$ cat src/rtl/avalon_input_pio_pkg.sv
// ----------------------------------------------------------------------------
// avalon_input_pio_pkg
// Shared definitions for the Avalon-MM input PIO: register word addresses,
// the edge-mode encoding held in CONFIG[1:0], the CONFIG reset value and a
// per-bit edge qualification helper.
// ----------------------------------------------------------------------------
package avalon_input_pio_pkg;

    // Register word addresses
    localparam logic [1:0] ADDR_DATA         = 2'd0;
    localparam logic [1:0] ADDR_IRQ_MASK     = 2'd1;
    localparam logic [1:0] ADDR_EDGE_CAPTURE = 2'd2;
    localparam logic [1:0] ADDR_CONFIG       = 2'd3;

    // CONFIG[1:0] edge selection
    typedef enum logic [1:0] {
        EDGE_RISE = 2'b00,
        EDGE_FALL = 2'b01,
        EDGE_ANY  = 2'b10,
        EDGE_NONE = 2'b11
    } edge_mode_t;

    // Debounce enabled, rising-edge capture
    localparam logic [2:0] CONFIG_RESET = 3'b100;

    // Returns 1 when the transition prev -> cur qualifies under the mode
    function automatic logic edge_qualify(input edge_mode_t mode,
                                          input logic       cur,
                                          input logic       prev);
        logic q;
        case (mode)
            EDGE_RISE: q = cur & ~prev;
            EDGE_FALL: q = ~cur & prev;
            EDGE_ANY:  q = cur ^ prev;
            EDGE_NONE: q = 1'b0;
            default:   q = 1'b0;
        endcase
        return q;
    endfunction

endpackage

$ cat src/rtl/avalon_input_pio_debounce.sv
// ----------------------------------------------------------------------------
// input_debounce
// One input channel: SYNC_STAGES-flop synchroniser, debounce counter and
// stable-level register. A new synchronised level is accepted only after it
// has differed from the stable level for DEBOUNCE_CYCLES consecutive edges.
// Ports:
//   clk      system clock
//   reset_n  synchronous active-low reset
//   enable   1 = debounce filter active, 0 = stable follows sync every cycle
//   clr      clears the debounce counter (stable level retained)
//   din      asynchronous input
//   dout     debounced stable level
// ----------------------------------------------------------------------------
module input_debounce #(
    parameter int DEBOUNCE_CYCLES = 50000,
    parameter int SYNC_STAGES     = 2
) (
    input  logic clk,
    input  logic reset_n,
    input  logic enable,
    input  logic clr,
    input  logic din,
    output logic dout
);

    localparam int CW = (DEBOUNCE_CYCLES > 1) ? $clog2(DEBOUNCE_CYCLES) : 1;
    localparam logic [CW-1:0] TERMINAL = CW'(DEBOUNCE_CYCLES - 1);
    // With a one-cycle debounce the filter degenerates to a plain register
    localparam logic NO_FILTER = (DEBOUNCE_CYCLES <= 1) ? 1'b1 : 1'b0;

    logic [SYNC_STAGES-1:0] r_sync;
    logic [CW-1:0]          r_count;
    logic                   r_stable;
    logic                   w_sync;
    logic                   w_bypass;

    assign w_sync   = r_sync[SYNC_STAGES-1];
    assign w_bypass = NO_FILTER | ~enable;

    // Synchroniser shift chain, din enters at bit 0
    always_ff @(posedge clk) begin
        if (!reset_n) begin
            r_sync <= '0;
        end else begin
            r_sync <= {r_sync[SYNC_STAGES-2:0], din};
        end
    end

    // Debounce counter and stable level
    always_ff @(posedge clk) begin
        if (!reset_n) begin
            r_count  <= '0;
            r_stable <= 1'b0;
        end else if (w_bypass) begin
            r_count  <= '0;
            r_stable <= w_sync;
        end else if (clr) begin
            r_count  <= '0;
        end else if (w_sync == r_stable) begin
            r_count  <= '0;
        end else if (r_count == TERMINAL) begin
            // Level held for the full window: accept it
            r_count  <= '0;
            r_stable <= w_sync;
        end else begin
            r_count  <= r_count + CW'(1);
        end
    end

    assign dout = r_stable;

endmodule

$ cat src/rtl/avalon_input_pio.sv
// ----------------------------------------------------------------------------
// avalon_input_pio
// Avalon-MM input PIO: WIDTH synchronised and debounced inputs, sticky edge
// capture (write-1-to-clear), interrupt mask and a level interrupt.
// Ports:
//   clk, reset_n            clock, synchronous active-low reset
//   address[1:0]            0 DATA, 1 IRQ_MASK, 2 EDGE_CAPTURE, 3 CONFIG
//   chipselect, read, write slave select and strobes
//   writedata[31:0]         write data
//   readdata[31:0]          registered read data (latency 1)
//   in_port[WIDTH-1:0]      asynchronous external inputs
//   irq                     active-high level interrupt
// ----------------------------------------------------------------------------
module avalon_input_pio
    import avalon_input_pio_pkg::*;
#(
    parameter int WIDTH           = 3,
    parameter int DEBOUNCE_CYCLES = 50000,
    parameter int SYNC_STAGES     = 2
) (
    input  logic             clk,
    input  logic             reset_n,
    input  logic [1:0]       address,
    input  logic             chipselect,
    input  logic             read,
    input  logic             write,
    input  logic [31:0]      writedata,
    output logic [31:0]      readdata,
    input  logic [WIDTH-1:0] in_port,
    output logic             irq
);

    logic [WIDTH-1:0] r_mask;
    logic [WIDTH-1:0] r_cap;
    logic [WIDTH-1:0] r_stable_d;
    logic [2:0]       r_config;
    logic [31:0]      r_readdata;

    logic [WIDTH-1:0] w_stable;
    logic [WIDTH-1:0] w_edge;
    logic [WIDTH-1:0] w_w1c;
    logic [31:0]      w_rdmux;
    logic             w_cs_wr;
    logic             w_cs_rd;
    logic             w_wr_config;
    edge_mode_t       w_mode;
    logic             w_unused_wdata;

    assign w_cs_wr     = chipselect & write;
    assign w_cs_rd     = chipselect & read;
    assign w_wr_config = w_cs_wr & (address == ADDR_CONFIG);
    assign w_mode      = edge_mode_t'(r_config[1:0]);
    // Upper writedata bits have no destination for narrow instances
    assign w_unused_wdata = ^writedata;

    genvar g;
    generate
        for (g = 0; g < WIDTH; g++) begin : g_chan
            input_debounce #(
                .DEBOUNCE_CYCLES(DEBOUNCE_CYCLES),
                .SYNC_STAGES    (SYNC_STAGES)
            ) u_debounce (
                .clk    (clk),
                .reset_n(reset_n),
                .enable (r_config[2]),
                .clr    (w_wr_config),
                .din    (in_port[g]),
                .dout   (w_stable[g])
            );
        end
    endgenerate

    // Qualify each channel's stable-level transition against the edge mode
    always_comb begin
        w_edge = '0;
        for (int i = 0; i < WIDTH; i++) begin
            w_edge[i] = edge_qualify(w_mode, w_stable[i], r_stable_d[i]);
        end
    end

    // Bits to clear on an EDGE_CAPTURE write
    always_comb begin
        if (w_cs_wr && (address == ADDR_EDGE_CAPTURE)) begin
            w_w1c = writedata[WIDTH-1:0];
        end else begin
            w_w1c = '0;
        end
    end

    // Register file, edge delay and sticky capture (set beats clear)
    always_ff @(posedge clk) begin
        if (!reset_n) begin
            r_mask     <= '0;
            r_cap      <= '0;
            r_config   <= CONFIG_RESET;
            r_stable_d <= '0;
        end else begin
            r_stable_d <= w_stable;
            r_cap      <= (r_cap & ~w_w1c) | w_edge;
            if (w_cs_wr && (address == ADDR_IRQ_MASK)) begin
                r_mask <= writedata[WIDTH-1:0];
            end
            if (w_wr_config) begin
                r_config <= writedata[2:0];
            end
        end
    end

    // Read multiplexer, unused bits read as zero
    always_comb begin
        w_rdmux = 32'd0;
        case (address)
            ADDR_DATA:         w_rdmux[WIDTH-1:0] = w_stable;
            ADDR_IRQ_MASK:     w_rdmux[WIDTH-1:0] = r_mask;
            ADDR_EDGE_CAPTURE: w_rdmux[WIDTH-1:0] = r_cap;
            ADDR_CONFIG:       w_rdmux[2:0]       = r_config;
            default:           w_rdmux            = 32'd0;
        endcase
    end

    // Registered read data; samples pre-write values on a same-cycle write
    always_ff @(posedge clk) begin
        if (!reset_n) begin
            r_readdata <= 32'd0;
        end else if (w_cs_rd) begin
            r_readdata <= w_rdmux;
        end
    end

    assign readdata = r_readdata;
    assign irq      = |(r_cap & r_mask);

endmodule

$ cat config.mk
export PLATFORM = ihp-sg13g2
export DESIGN_NAME = avalon_input_pio
export DESIGN_NICKNAME = d
export VERILOG_FILES = /design/src/rtl/avalon_input_pio_pkg.sv /design/src/rtl/avalon_input_pio_debounce.sv /design/src/rtl/avalon_input_pio.sv
export SDC_FILE = /design/constraint.sdc
export NUM_CORES = 1
export LEC_CHECK = 0
export BUFFER_PORTS_ARGS = -buffer_cell sg13g2_buf_2
export CAP_MARGIN = 15
export CORE_MARGIN = 25
export CORE_UTILIZATION = 40
export CTS_CLUSTER_DIAMETER = 80
export DETAILED_ROUTE_END_ITERATION = 6
export SETUP_SLACK_MARGIN = 0.1
export SLEW_MARGIN = 20
export SYNTH_ARGS = -nofsm -noshare
export SYNTH_HDL_FRONTEND = slang
export SYNTH_HIERARCHICAL = 1
export SYNTH_SLANG_ARGS = --single-unit
$ cat constraint.sdc
create_clock -name clk -period 1.84 [get_ports clk]
set_input_delay 0.368 -clock clk [delete_from_list [all_inputs] [get_ports clk]]
set_output_delay 0.368 -clock clk [all_outputs]
set_load 0.005 [all_outputs]
Word-level counts from Yosys, hierarchy flattened
Index checks and enable logic that the tools add are counted.

word-level totals
  register bits after elaboration = 72
  output and inout bits = 33
  logic and storage cells = 88

cells by class
  bitwise logic cells = 24
  mux-type cells = 17
  equal/unequal tests = 19
  $add $sub $neg = 3
  reduce and logical (&&, ||, !) cells = 11

operator list
  operator                                       count
  adder 16 x 1 -> 16 bit, second input constant  3
  == test 16 bit, second input constant          3
  OR reduction 5 bit                             3
  two-way mux 1 bit                              12
  one-hot mux 1 bit (4 select lines)             3
  one-hot mux 3 bit (4 select lines)             1
  AND 1 bit                                      9
  AND reduction 3 bit                            3
  == test 2 bit, second input constant           4
  != test 2 bit, second input constant           4
  NOT 1 bit                                      8
  AND 3 bit                                      2
  != test 2 x 1 -> 1 bit, second input constant  3
  == test 2 x 1 -> 1 bit, second input constant  2
  zero test 2 bit                                2
  == test 1 bit                                  3
  two-way mux 3 bit                              1
  NOT 3 bit                                      1
  bitwise OR 3 bit                               1
  OR reduction 3 bit                             1
  bitwise XOR 1 bit                              3
  logical AND 1 bit                              2

Depth between registers and ports, before layout
Gate-level depths: netlist of run 1.

  depth in word-level cells = 6
  depth in mapped cells = 7

Cells and area by module
Netlist of run 1, hierarchy kept.

modules (own cells, without submodules)
  module            area an instance (um^2)  times used  sequential area each (um^2)  cells each
  input_debounce    1727.3                   3           930.8                        96
  avalon_input_pio  1705.5                   1           734.8                        104

Worst setup path after synthesis of run 1
No wires, ideal clock.

  kind = input to register
  from = input port address[1]
  to = register g_chan[0].u_debounce.r_count[14]
  arrival time = 1.200 ns
  setup slack = 0.521 ns
  cell stages on the path = 7
  data required time = 1.721 ns
  cell sequence = buf_16 -> nand4_1 -> inv_1 -> nor3_1 -> o21ai_1 -> buf_8 -> nor2_1

on the way
  longest elaborated chain between the ends = 3

RTL lines
  item                                 RTL line                         source
  start, declared                      avalon_input_pio.sv:23           input logic [1:0] address,
  == test 2 bit                        avalon_input_pio.sv:51           assign w_wr_config = w_cs_wr & (address == ADDR_CONFIG);
  AND 1 bit                            avalon_input_pio.sv:51
  via w_wr_config                      avalon_input_pio.sv:45           logic w_wr_config;
  OR reduction 5 bit (no source line)  n/a
  end signal, assigned                 avalon_input_pio_debounce.sv:66  r_count <= r_count + CW'(1);
  end, declared                        avalon_input_pio_debounce.sv:32  logic [CW-1:0] r_count;

The timed path passes the listed nets, and every way through them passes these cells.
A chain may end at the register's enable or synchronous reset.

Worst setup path in the final report of run 1
  from = register g_chan[2].u_debounce.r_count[1]
  to = register g_chan[2].u_debounce.r_count[11]

on the way
  longest elaborated chain between the ends = 2
  elaborated cells on any way between the ends = 3
  those cells by class = 1 x add/sub; 1 x eq/ne; 1 x reduce/logical

RTL lines
  item                                                            RTL line
  start, declared                                                 avalon_input_pio_debounce.sv:32
  start signal, assigned                                          avalon_input_pio_debounce.sv:66
  branches (longest 2 deep; another with adder 16 x 1 -> 16 bit)  n/a

Parallel ways; which one is timed is not known.

==> impl_metrics.json, run 1 <==
{
  "drt-total-wl_mm": 9.89,
  "synthesis.area_um2": 6890,
  "reg2reg_depth": 5,
  "most_used_standard_cell_by_instance_count_after_synthesis": "sg13g2_dfrbpq_1",
  "post_cts.resized_instances": 0,
  "worst-slew-pin-transition_ns": 0.409,
  "worstHoldStart": "in_port[2]",
  "postCtsSetupBuffers": 0,
  "timing.fmax_mhz": 677,
  "power.leakage_nw": 581,
  "finalSetupTns_ns": 0,
  "cts_tree": "built",
  "finalCritPeriodShare_pct": 80.3,
  "place.gp.congestion": 0.499,
  "io_pins": 75,
  "synth-warning-count": 6,
  "drive_above_1_share_pct": 8.60,
  "inserted_clock_buffers": 17,
  "n_antenna_cell": 0,
  "grt_pass1_wl_mm": 16.1,
  "status": "finished with violations",
  "clk_transition_reported_paths_ns": 0.03,
  "detailroute.wirelength.metal4_um": 70,
  "hold_viol": 0,
  "synth_top_cells_by_count": "sg13g2_dfrbpq_1 (72), sg13g2_nor2_1 (52), sg13g2_buf_1 (36), sg13g2_xnor2_1 (36), sg13g2_nand4_1 (25)",
  "rrSetupSlack_ns": 0.36,
  "cts_max_path_buffers": 2,
  "groute.usage.overall_pct": 4.21,
  "drt_first_pass_iters": 4,
  "irDropWorstVdd_uv": 4300,
  "crit_chain": "and4_2 > nand4_1 > o21ai_1 > buf_1 > nor2_1",
  "fanout_violations": 1,
  "critical-path-top-delay-family": "simple AND/OR/NAND/NOR gates",
  "violations_in_the_final_reports": "fanout limit",
  "synthToLayoutAreaGrowth_pct": 14.3,
  "final_max_slew_viol_count": 0,
  "taps": 0,
  "dp_worst_setup_slack_ns": 0.281,
  "final_nets": 536,
  "cts_hold_buf": 0,
  "initial_utilization_pct": 41.0,
  "synth.avg_cell_area_um2": 17.6,
  "critical_path.max_stage_delay_ns": 0.36,
  "seq_area_frac_synth_pct": 51.2,
  "synth_largest_area_cell": "sg13g2_dfrbpq_1",
  "layout_min_cycle_time_ns": 1.48,
  "maximum_number_of_pins_on_one_net_before_global_route_repair": 17,
  "max_cap_violations": 0,
  "routed_wl_metal3_mm": 4.48,
  "holdCritPathClass": "input pin to flop",
  "worst-path-max-fanout": 8,
  "cp_slowest_cell": "sg13g2_o21ai_1",
  "grt_antenna_before_repair": 0,
  "buffer_ports.inserted": 16,
  "finalHoldWorstSlack_ns": 0.191,
  "n_fill_cell": 999,
  "dominantRegCellSynth": "sg13g2_dfrbpq_1",
  "die_x_um": 181,
  "crit-reg2reg-capture": "g_chan[2].u_debounce/r_count[11]",
  "post-place-cells": 475,
  "core_area_um2": 16800,
  "clkLatencyLatePin_ns": 0.33,
  "final.setup.worst_slack_ns": 0.363,
  "num_vias": 2652,
  "leftover_overflow_at_the_end_of_global_routing": 0,
  "cts_sinks": 72,
  "register_area_um2": 3530,
  "drt_drc": 0,
  "die_h_um": 181,
  "synth_seq_cells": 72,
  "timing.critical_path.from_type": "flop",
  "crit_type": "flop to flop",
  "powerDensity_nw_per_um2": 422,
  "route.layer.metal2.wl_mm": 5.35,
  "multi_input_area_um2": 2910,
  "instances_no_fill": 500,
  "path_buf_inv": 1,
  "cp_data_required_time_ns": 2.05,
  "totalPowerFinal_mw": 3.32,
  "hold_path_sink": "g_chan[2].u_debounce/r_sync[0]",
  "initialDrtViolationCount": 122,
  "rsz0062_at_grt": "false",
  "arrival_ns": 1.69,
  "clock_root_buffer": "sg13g2_buf_4",
  "first_global_vias": 2673,
  "drtAntennaViolNets": 0,
  "synth_largest_type_area_fraction_pct": 51.2,
  "place.detailed.hpwl_mm": 7.50,
  "hold_path_depth": 2,
  "regToRegStartpoint": "g_chan[2].u_debounce/r_count[1]",
  "routed_wirelength_normalized_by_instance_count_um": 19.8,
  "post_drt_via_cell_ratio": 5.30,
  "setup_violations": 0,
  "cell_count_after_synthesis": 392,
  "clock_skew_ns": 0.00443,
  "critPathCaptureType": "flop",
  "synthDistinctLibCells": 31,
  "synth.top_cells.by_area": "sg13g2_dfrbpq_1 (51%), sg13g2_xnor2_1 (7.6%), sg13g2_nor2_1 (5.5%)",
  "max-slew-margin-rel_pct": 83.7,
  "die_area_um2": 32800,
  "cts_max_level": 4,
  "placement_rows": 34
}
-- metrics by stage --
step,utilization (%),area (um2)
after floorplan,-,7580
after global placement,44.3,7440
after detailed placement,44.3,7440
after CTS,46.9,7870
after global routing,46.9,7870
final,46.9,7870
-- layer usage --
metal   vias up  track usage, %  share of wire (%)
Metal5        -               0                  0
Metal4        0               0               0.71
Metal3       17            6.97                 45
Metal2     1151            10.2                 54
Metal1     1484               -                  -
-- power breakdown --
part	switching, mW	internal [mW]
Clock	0.429	0.667
Sequential	0.00782	2.13
Combinational	0.0558	0.0333
Total	0.492	2.83
-- cells by family (layout without fill, tap and decap cells) --
family	count (synthesis)	count (layout)	synth area share [%]
multiplexers	11	11	3.77
flip-flops	72	72	51.2
other	5	101	0.527
XOR/XNOR	48	48	10.1
AND/OR/NAND/NOR	196	196	26.4
buffers and inverters	47	59	6.03
AO/OA/AOI/OAI	13	13	1.98
-- worst max-delay path by stage --
| stage | startpoint | slack, ns | cells after the start | to |
|---|---|---|---|---|
| after CTS | g_chan[0].u_debounce/r_count[1] | 0.34 | 5 | g_chan[0].u_debounce/r_count[8] |
| final | g_chan[2].u_debounce/r_count[1] | 0.36 | 5 | g_chan[2].u_debounce/r_count[11] |
| after detailed placement | address[1] | 0.28 | 7 | g_chan[2].u_debounce/r_count[11] |
| after floorplan | address[1] | 0.52 | 7 | g_chan[0].u_debounce/r_count[14] |
| after global placement | address[1] | 0.26 | 7 | g_chan[2].u_debounce/r_count[11] |
| after global routing | g_chan[2].u_debounce/r_count[1] | 0.23 | 5 | g_chan[2].u_debounce/r_count[11] |
-- area by class of cell --
cell class | count | share of cell area (%)
sequential | 72 | 44.8
inverter | 7 | 0.484
timing repair buffer | 27 | 2.93
clock buffer | 17 | 4.98
clock inverter | 8 | 0.553
tie | 101 | 9.31
multi-input combinational | 268 | 36.9
-- layout by cell type (no fill, tap or decap), types with 6 or more instances in the layout --
master and count:
sg13g2_dfrbpq_1 72, sg13g2_tiehi 72, sg13g2_nor2_1 52, sg13g2_xnor2_1 36
sg13g2_tielo 29, sg13g2_nand4_1 25, sg13g2_nand2_1 20, sg13g2_and2_1 20
sg13g2_buf_2 19, sg13g2_buf_8 16, sg13g2_inv_1 15, sg13g2_nand3_1 14
sg13g2_nor3_1 12, sg13g2_xor2_1 12, sg13g2_nor4_1 12, sg13g2_nand3b_1 9
sg13g2_mux2_1 8, sg13g2_buf_1 8, sg13g2_nor2b_1 7, sg13g2_nand2b_1 6
sg13g2_or2_1 6, sg13g2_o21ai_1 6
-- sequential cells by signal, indices dropped and copies added, names as in the netlist --
name	cells
r_config	3
r_mask	3
readdata	3
g_chan.u_debounce/dout	3
g_chan.u_debounce/r_count	48
g_chan.u_debounce/r_sync	6
r_stable_d	3
r_cap	3
No activity file was read; power rests on OpenSTA's default activity.
==> inputs of run 2 (changes only) <==
Clock period 1.84 ns to 1.2 ns, I/O delays scaled along.
==> impl_metrics.json, run 2 (synthesis gave the netlist of run 1 again) <==
{
  "status": "finished with violations",
  "violations_in_the_final_reports": "fanout limit",
  "drtAntennaViolNets": 0,
  "regMostFlops": "g_chan.u_debounce/r_count",
  "io_pins": 75,
  "crit_path_from": "g_chan[2].u_debounce/r_count[5]",
  "path_buf_inv": 1,
  "crit_chain": "or2_1 > or4_1 > o21ai_1 > buf_4 > nor2_1",
  "final_nets": 561,
  "critPathCaptureType": "flop",
  "cts_hold_buf": 0,
  "place.gp.congestion": 0.505,
  "clock_root_buffer": "sg13g2_buf_4",
  "drive_above_1_share_pct": 12.6,
  "largestRegisters": "g_chan.u_debounce/r_count (48), g_chan.u_debounce/r_sync (6)",
  "die_x_um": 181,
  "taps": 0,
  "fanout_violations": 1,
  "regToRegStartpoint": "g_chan[2].u_debounce/r_count[5]",
  "finalCritPeriodShare_pct": 85.8,
  "synthToLayoutAreaGrowth_pct": 19.2,
  "post_drt_via_cell_ratio": 5.16,
  "groute.usage.overall_pct": 4.41,
  "final_cell_mix": "sg13g2_tiehi (72), sg13g2_dfrbpq_1 (62), sg13g2_nor2_1 (52)",
  "worst-path-max-fanout": 8,
  "hold_viol": 0,
  "rrSetupSlack_ns": 0.17,
  "clock_skew_ns": 0.00515,
  "cts_max_path_buffers": 2,
  "leftover_overflow_at_the_end_of_global_routing": 0,
  "n_antenna_cell": 0,
  "power.leakage_nw": 565,
  "maximum_number_of_pins_on_one_net_before_global_route_repair": 17,
  "stdcell_area_um2": 8210,
  "setup_violations": 0,
  "placed_cell_area_um2": 7590,
  "n_fill_cell": 982,
  "max-slew-margin-rel_pct": 91.8,
  "arrival_ns": 1.25,
  "holdCritPathClass": "input pin to flop",
  "critical_path.max_stage_delay_ns": 0.24,
  "clkLatencyLatePin_ns": 0.33,
  "cts_sinks": 72,
  "buffer_ports.inserted": 16,
  "num_vias": 2747,
  "first_global_vias": 2779,
  "grt_antenna_before_repair": 0,
  "drt-total-wl_mm": 10.4,
  "drt_drc": 0,
  "worstHoldStart": "in_port[0]",
  "core_area_um2": 16800,
  "finalSetupTns_ns": 0,
  "largest_register_ff_count": 48,
  "inserted_clock_buffers": 17,
  "cp_slowest_cell": "sg13g2_or4_1",
  "timing.fmax_mhz": 971,
  "placement_rows": 34,
  "layout_min_cycle_time_ns": 1.03,
  "powerDensity_nw_per_um2": 633,
  "die_h_um": 181,
  "die_area_um2": 32800,
  "hold_path_depth": 2,
  "final_max_slew_viol_count": 0,
  "timing.critical_path.from_type": "flop",
  "irDropWorstVdd_uv": 6860,
  "grt_pass1_wl_mm": 17.0,
  "cp_data_required_time_ns": 1.42,
  "reg2reg_depth": 5,
  "path_depth": 5,
  "initialDrtViolationCount": 136,
  "worst-slew-pin-transition_ns": 0.206,
  "rsz0062_at_grt": "true",
  "critical-path-top-delay-family": "simple AND/OR/NAND/NOR gates",
  "max_cap_violations": 0,
  "drt_first_pass_iters": 4,
  "place.detailed.hpwl_mm": 7.90,
  "crit_type": "flop to flop",
  "cts_tree": "built",
  "routed_wirelength_normalized_by_instance_count_um": 19.6,
  "initial_utilization_pct": 41.0,
  "clk_transition_reported_paths_ns": 0.03,
  "cts_max_level": 4,
  "final_common_cell": "sg13g2_tiehi"
}
run 2: cell count changes in the layout (fill, tap and decap cells not counted), moves of 3 or more:
| cell | change |
|---|---|
| sg13g2_dfrbpq_2 | +10 |
| sg13g2_buf_2 | +5 |
| sg13g2_nor4_2 | +5 |
| sg13g2_buf_1 | +24 |
| sg13g2_buf_4 | +3 |
| sg13g2_dfrbpq_1 | -10 |
| sg13g2_nor4_1 | -5 |
run 2: per-layer routing:
| layer | wire (um) | track usage, % |
|---|---|---|
| Metal2 | 5730 | 11.0 |
| Metal3 | 4620 | 7.07 |
| Metal4 | 103 | 0 |
| Metal5 | 0 | 0 |
run 2: per-stage QoR:
stage	instances	utilization [%]	hold WS [ns]	worst slack, ns	total power [mW]
CTS	527	48.2	0.0496	0.0942	5.25
detailed placement	495	45.2	0.252	0.0110	3.44
global route	532	48.9	0.0443	0.0778	5.37
floorplan	488	-	0.249	0.0762	3.42
finish	532	48.9	0.0629	0.170	5.20
global placement	495	45.2	0.253	0.0276	3.44
run 2: layout make-up:
type | instances | area, um2 | area share (%)
Sequential cell | 72 | 3550 | 43.2
Clock inverter | 8 | 43.5 | 0.530
Clock buffer | 24 | 443 | 5.39
Tie cell | 101 | 733 | 8.93
Inverter | 7 | 39.9 | 0.486
Multi-Input combinational cell | 268 | 2960 | 36.1
Timing Repair Buffer | 52 | 443 | 5.39
run 2: path summary, 6_finish.rpt:
path,end
setup / recovery,g_chan[2].u_debounce/r_count[12]
hold / removal,g_chan[0].u_debounce/r_sync[0]
setup reg to reg,g_chan[2].u_debounce/r_count[12]
hold reg to reg,g_chan[2].u_debounce/r_sync[1]
run 2: power breakdown:
| group | total [mW] | switching [mW] | internal, mW |
|---|---|---|---|
| Combinational | 0.146 | 0.0894 | 0.0564 |
| Sequential | 3.28 | 0.0116 | 3.27 |
| Clock | 1.78 | 0.686 | 1.09 |
run 2: what timing repair did:
action / 4_1_cts / 5_1_grt
pin swaps: 0 / 6
setup buffers: 0 / 5
gates resized for setup: 5 / 20
endpoints found under the setup margin: 31 / 49
==> inputs of run 3 (changes only) <==
Settings changed: MAX_ROUTING_LAYER set to Metal4.
==> impl_metrics.json, run 3 (synthesis gave the netlist of run 1 again) <==
{
  "drt_first_pass_iters": 4,
  "inserted_clock_buffers": 17,
  "final.setup.worst_slack_ns": 0.166,
  "grt_antenna_before_repair": 0,
  "maximum_number_of_pins_on_one_net_before_global_route_repair": 17,
  "drt_drc": 0,
  "hold_viol": 0,
  "final_max_slew_viol_count": 0,
  "timing.fmax_mhz": 968,
  "initialDrtViolationCount": 123,
  "use_metal2_pct": 10.8,
  "groute.usage.overall_pct": 6.11,
  "cts_sinks": 72,
  "placement_rows": 34,
  "timing.critical_path.from_type": "flop",
  "layout_min_cycle_time_ns": 1.03,
  "largest_register_ff_count": 48,
  "clock_skew_ns": 0.00629,
  "final_nets": 561,
  "die_h_um": 181,
  "worst-slew-pin-transition_ns": 0.206,
  "first_global_vias": 2804,
  "pwr-share-seq_pct": 63.1,
  "clock_root_buffer": "sg13g2_buf_4",
  "drt-total-wl_mm": 10.4,
  "final_cell_mix": "sg13g2_tiehi (72), sg13g2_dfrbpq_1 (63), sg13g2_nor2_1 (52)",
  "n_antenna_cell": 0,
  "drtAntennaViolNets": 0,
  "leftover_overflow_at_the_end_of_global_routing": 0,
  "cts_max_level": 4,
  "net_switching_power_mw": 0.784,
  "cp_data_required_time_ns": 1.41,
  "cts_tree": "built",
  "die_x_um": 181,
  "finalCritPeriodShare_pct": 86.1,
  "comb_power_share_pct": 2.8,
  "clkLatencyLatePin_ns": 0.33,
  "place.gp.congestion": 0.627,
  "power.leakage_nw": 565,
  "initial_utilization_pct": 41.0,
  "n_fill_cell": 983,
  "drive_above_1_share_pct": 12.4,
  "num_vias": 2728,
  "clk_transition_reported_paths_ns": 0.03,
  "finalSetupTns_ns": 0,
  "core_area_um2": 16800,
  "global_routing_metal4_resource_utilization_pct": 0,
  "place.detailed.hpwl_mm": 7.90,
  "irDropWorstVdd_uv": 6770,
  "setup_violations": 0,
  "largestRegisters": "g_chan.u_debounce/r_count (48), g_chan.u_debounce/r_sync (6)",
  "worst-path-max-fanout": 8,
  "arrival_ns": 1.25,
  "multi_input_area_um2": 2960,
  "max_cap_violations": 0,
  "violations_in_the_final_reports": "fanout limit",
  "routed_wirelength_normalized_by_instance_count_um": 19.6,
  "status": "finished with violations",
  "buffer_ports.inserted": 16,
  "rsz0062_at_grt": "true",
  "grt_pass1_wl_mm": 17.0,
  "max-slew-margin-rel_pct": 91.8,
  "cts_max_path_buffers": 2,
  "share_clk_of_total_power_pct": 34.1,
  "power_switching_share_pct": 15.1,
  "final_common_cell": "sg13g2_tiehi",
  "cellInternalPower_mw": 4.41,
  "critPathCaptureType": "flop",
  "regMostFlops": "g_chan.u_debounce/r_count",
  "grt_use_metal3_pct": 7.19,
  "synthToLayoutAreaGrowth_pct": 19.2,
  "dp_worst_setup_slack_ns": 0.0110,
  "die_area_um2": 32800,
  "holdCritPathClass": "input pin to flop",
  "io_pins": 75,
  "post_drt_via_cell_ratio": 5.13,
  "powerDensity_nw_per_um2": 633,
  "fanout_violations": 1,
  "register_area_um2": 3540,
  "taps": 0,
  "grt.busiest_layer": "Metal2",
  "crit_type": "flop to flop"
}
## run 3: repair_timing
item / CTS / global route
setup buffers: 0 / 5
hold buffers: 0 / 0
setup endpoints to repair: 31 / 49
pin swaps: 0 / 6
gates resized for setup: 5 / 19
## run 3: layout make-up
type                            instances  area share [%]
Clock inverter                          8           0.531
Tie cell                              101            8.93
Timing Repair Buffer                   52            5.39
Inverter                                7           0.486
Multi-Input combinational cell        268            36.1
Sequential cell                        72            43.2
Clock buffer                           24            5.39
## run 3: stage by stage
stage,total power [mW],instance area (um2),hold WS (ns),utilization [%],instances
floorplan,3.42,7590,0.249,-,488
global placement,3.44,7590,0.253,45.2,495
detailed placement,3.44,7590,0.252,45.2,495
CTS,5.25,8080,0.0496,48.2,527
global route,5.37,8210,0.0433,48.9,532
finish,5.20,8210,0.0656,48.9,532
## run 3: worst max-delay path, stage by stage, from the launching register on
cell and delay (ns):
sg13g2_dfrbpq_1 0.21, sg13g2_or2_1 0.12, sg13g2_or4_1 0.25, sg13g2_o21ai_1 0.14, sg13g2_buf_4 0.15, sg13g2_nor2_1 0.04
## run 3: power by group through the flow
stage,Sequential [mW],Clock [mW],Combinational [mW]
final,3.28,1.77,0.146
after global routing,3.28,1.93,0.166
after CTS,3.28,1.84,0.135
after detailed placement,3.31,0,0.134
after global placement,3.31,0,0.132
after floorplan,3.31,0,0.115
## run 3: metal layers
layer | part of all wire (%) | vias up | wire length (um)
Metal4 | 0.72 | 0 | 75
Metal5 | 0 | - | 0
Metal1 | - | 1535 | -
Metal2 | 54 | 1172 | 5670
Metal3 | 45 | 21 | 4660
## run 3: final timing paths
kind | startpoint | to | slack, ns | cells past startpoint
setup reg to reg | g_chan[2].u_debounce/r_count[5] | g_chan[2].u_debounce/r_count[12] | 0.17 | 5
hold reg to reg | g_chan[0].u_debounce/r_sync[0] | g_chan[0].u_debounce/r_sync[1] | 0.26 | 1
hold / removal | in_port[0] | g_chan[0].u_debounce/r_sync[0] | 0.07 | 2
setup / recovery | g_chan[2].u_debounce/r_count[5] | g_chan[2].u_debounce/r_count[12] | 0.17 | 5
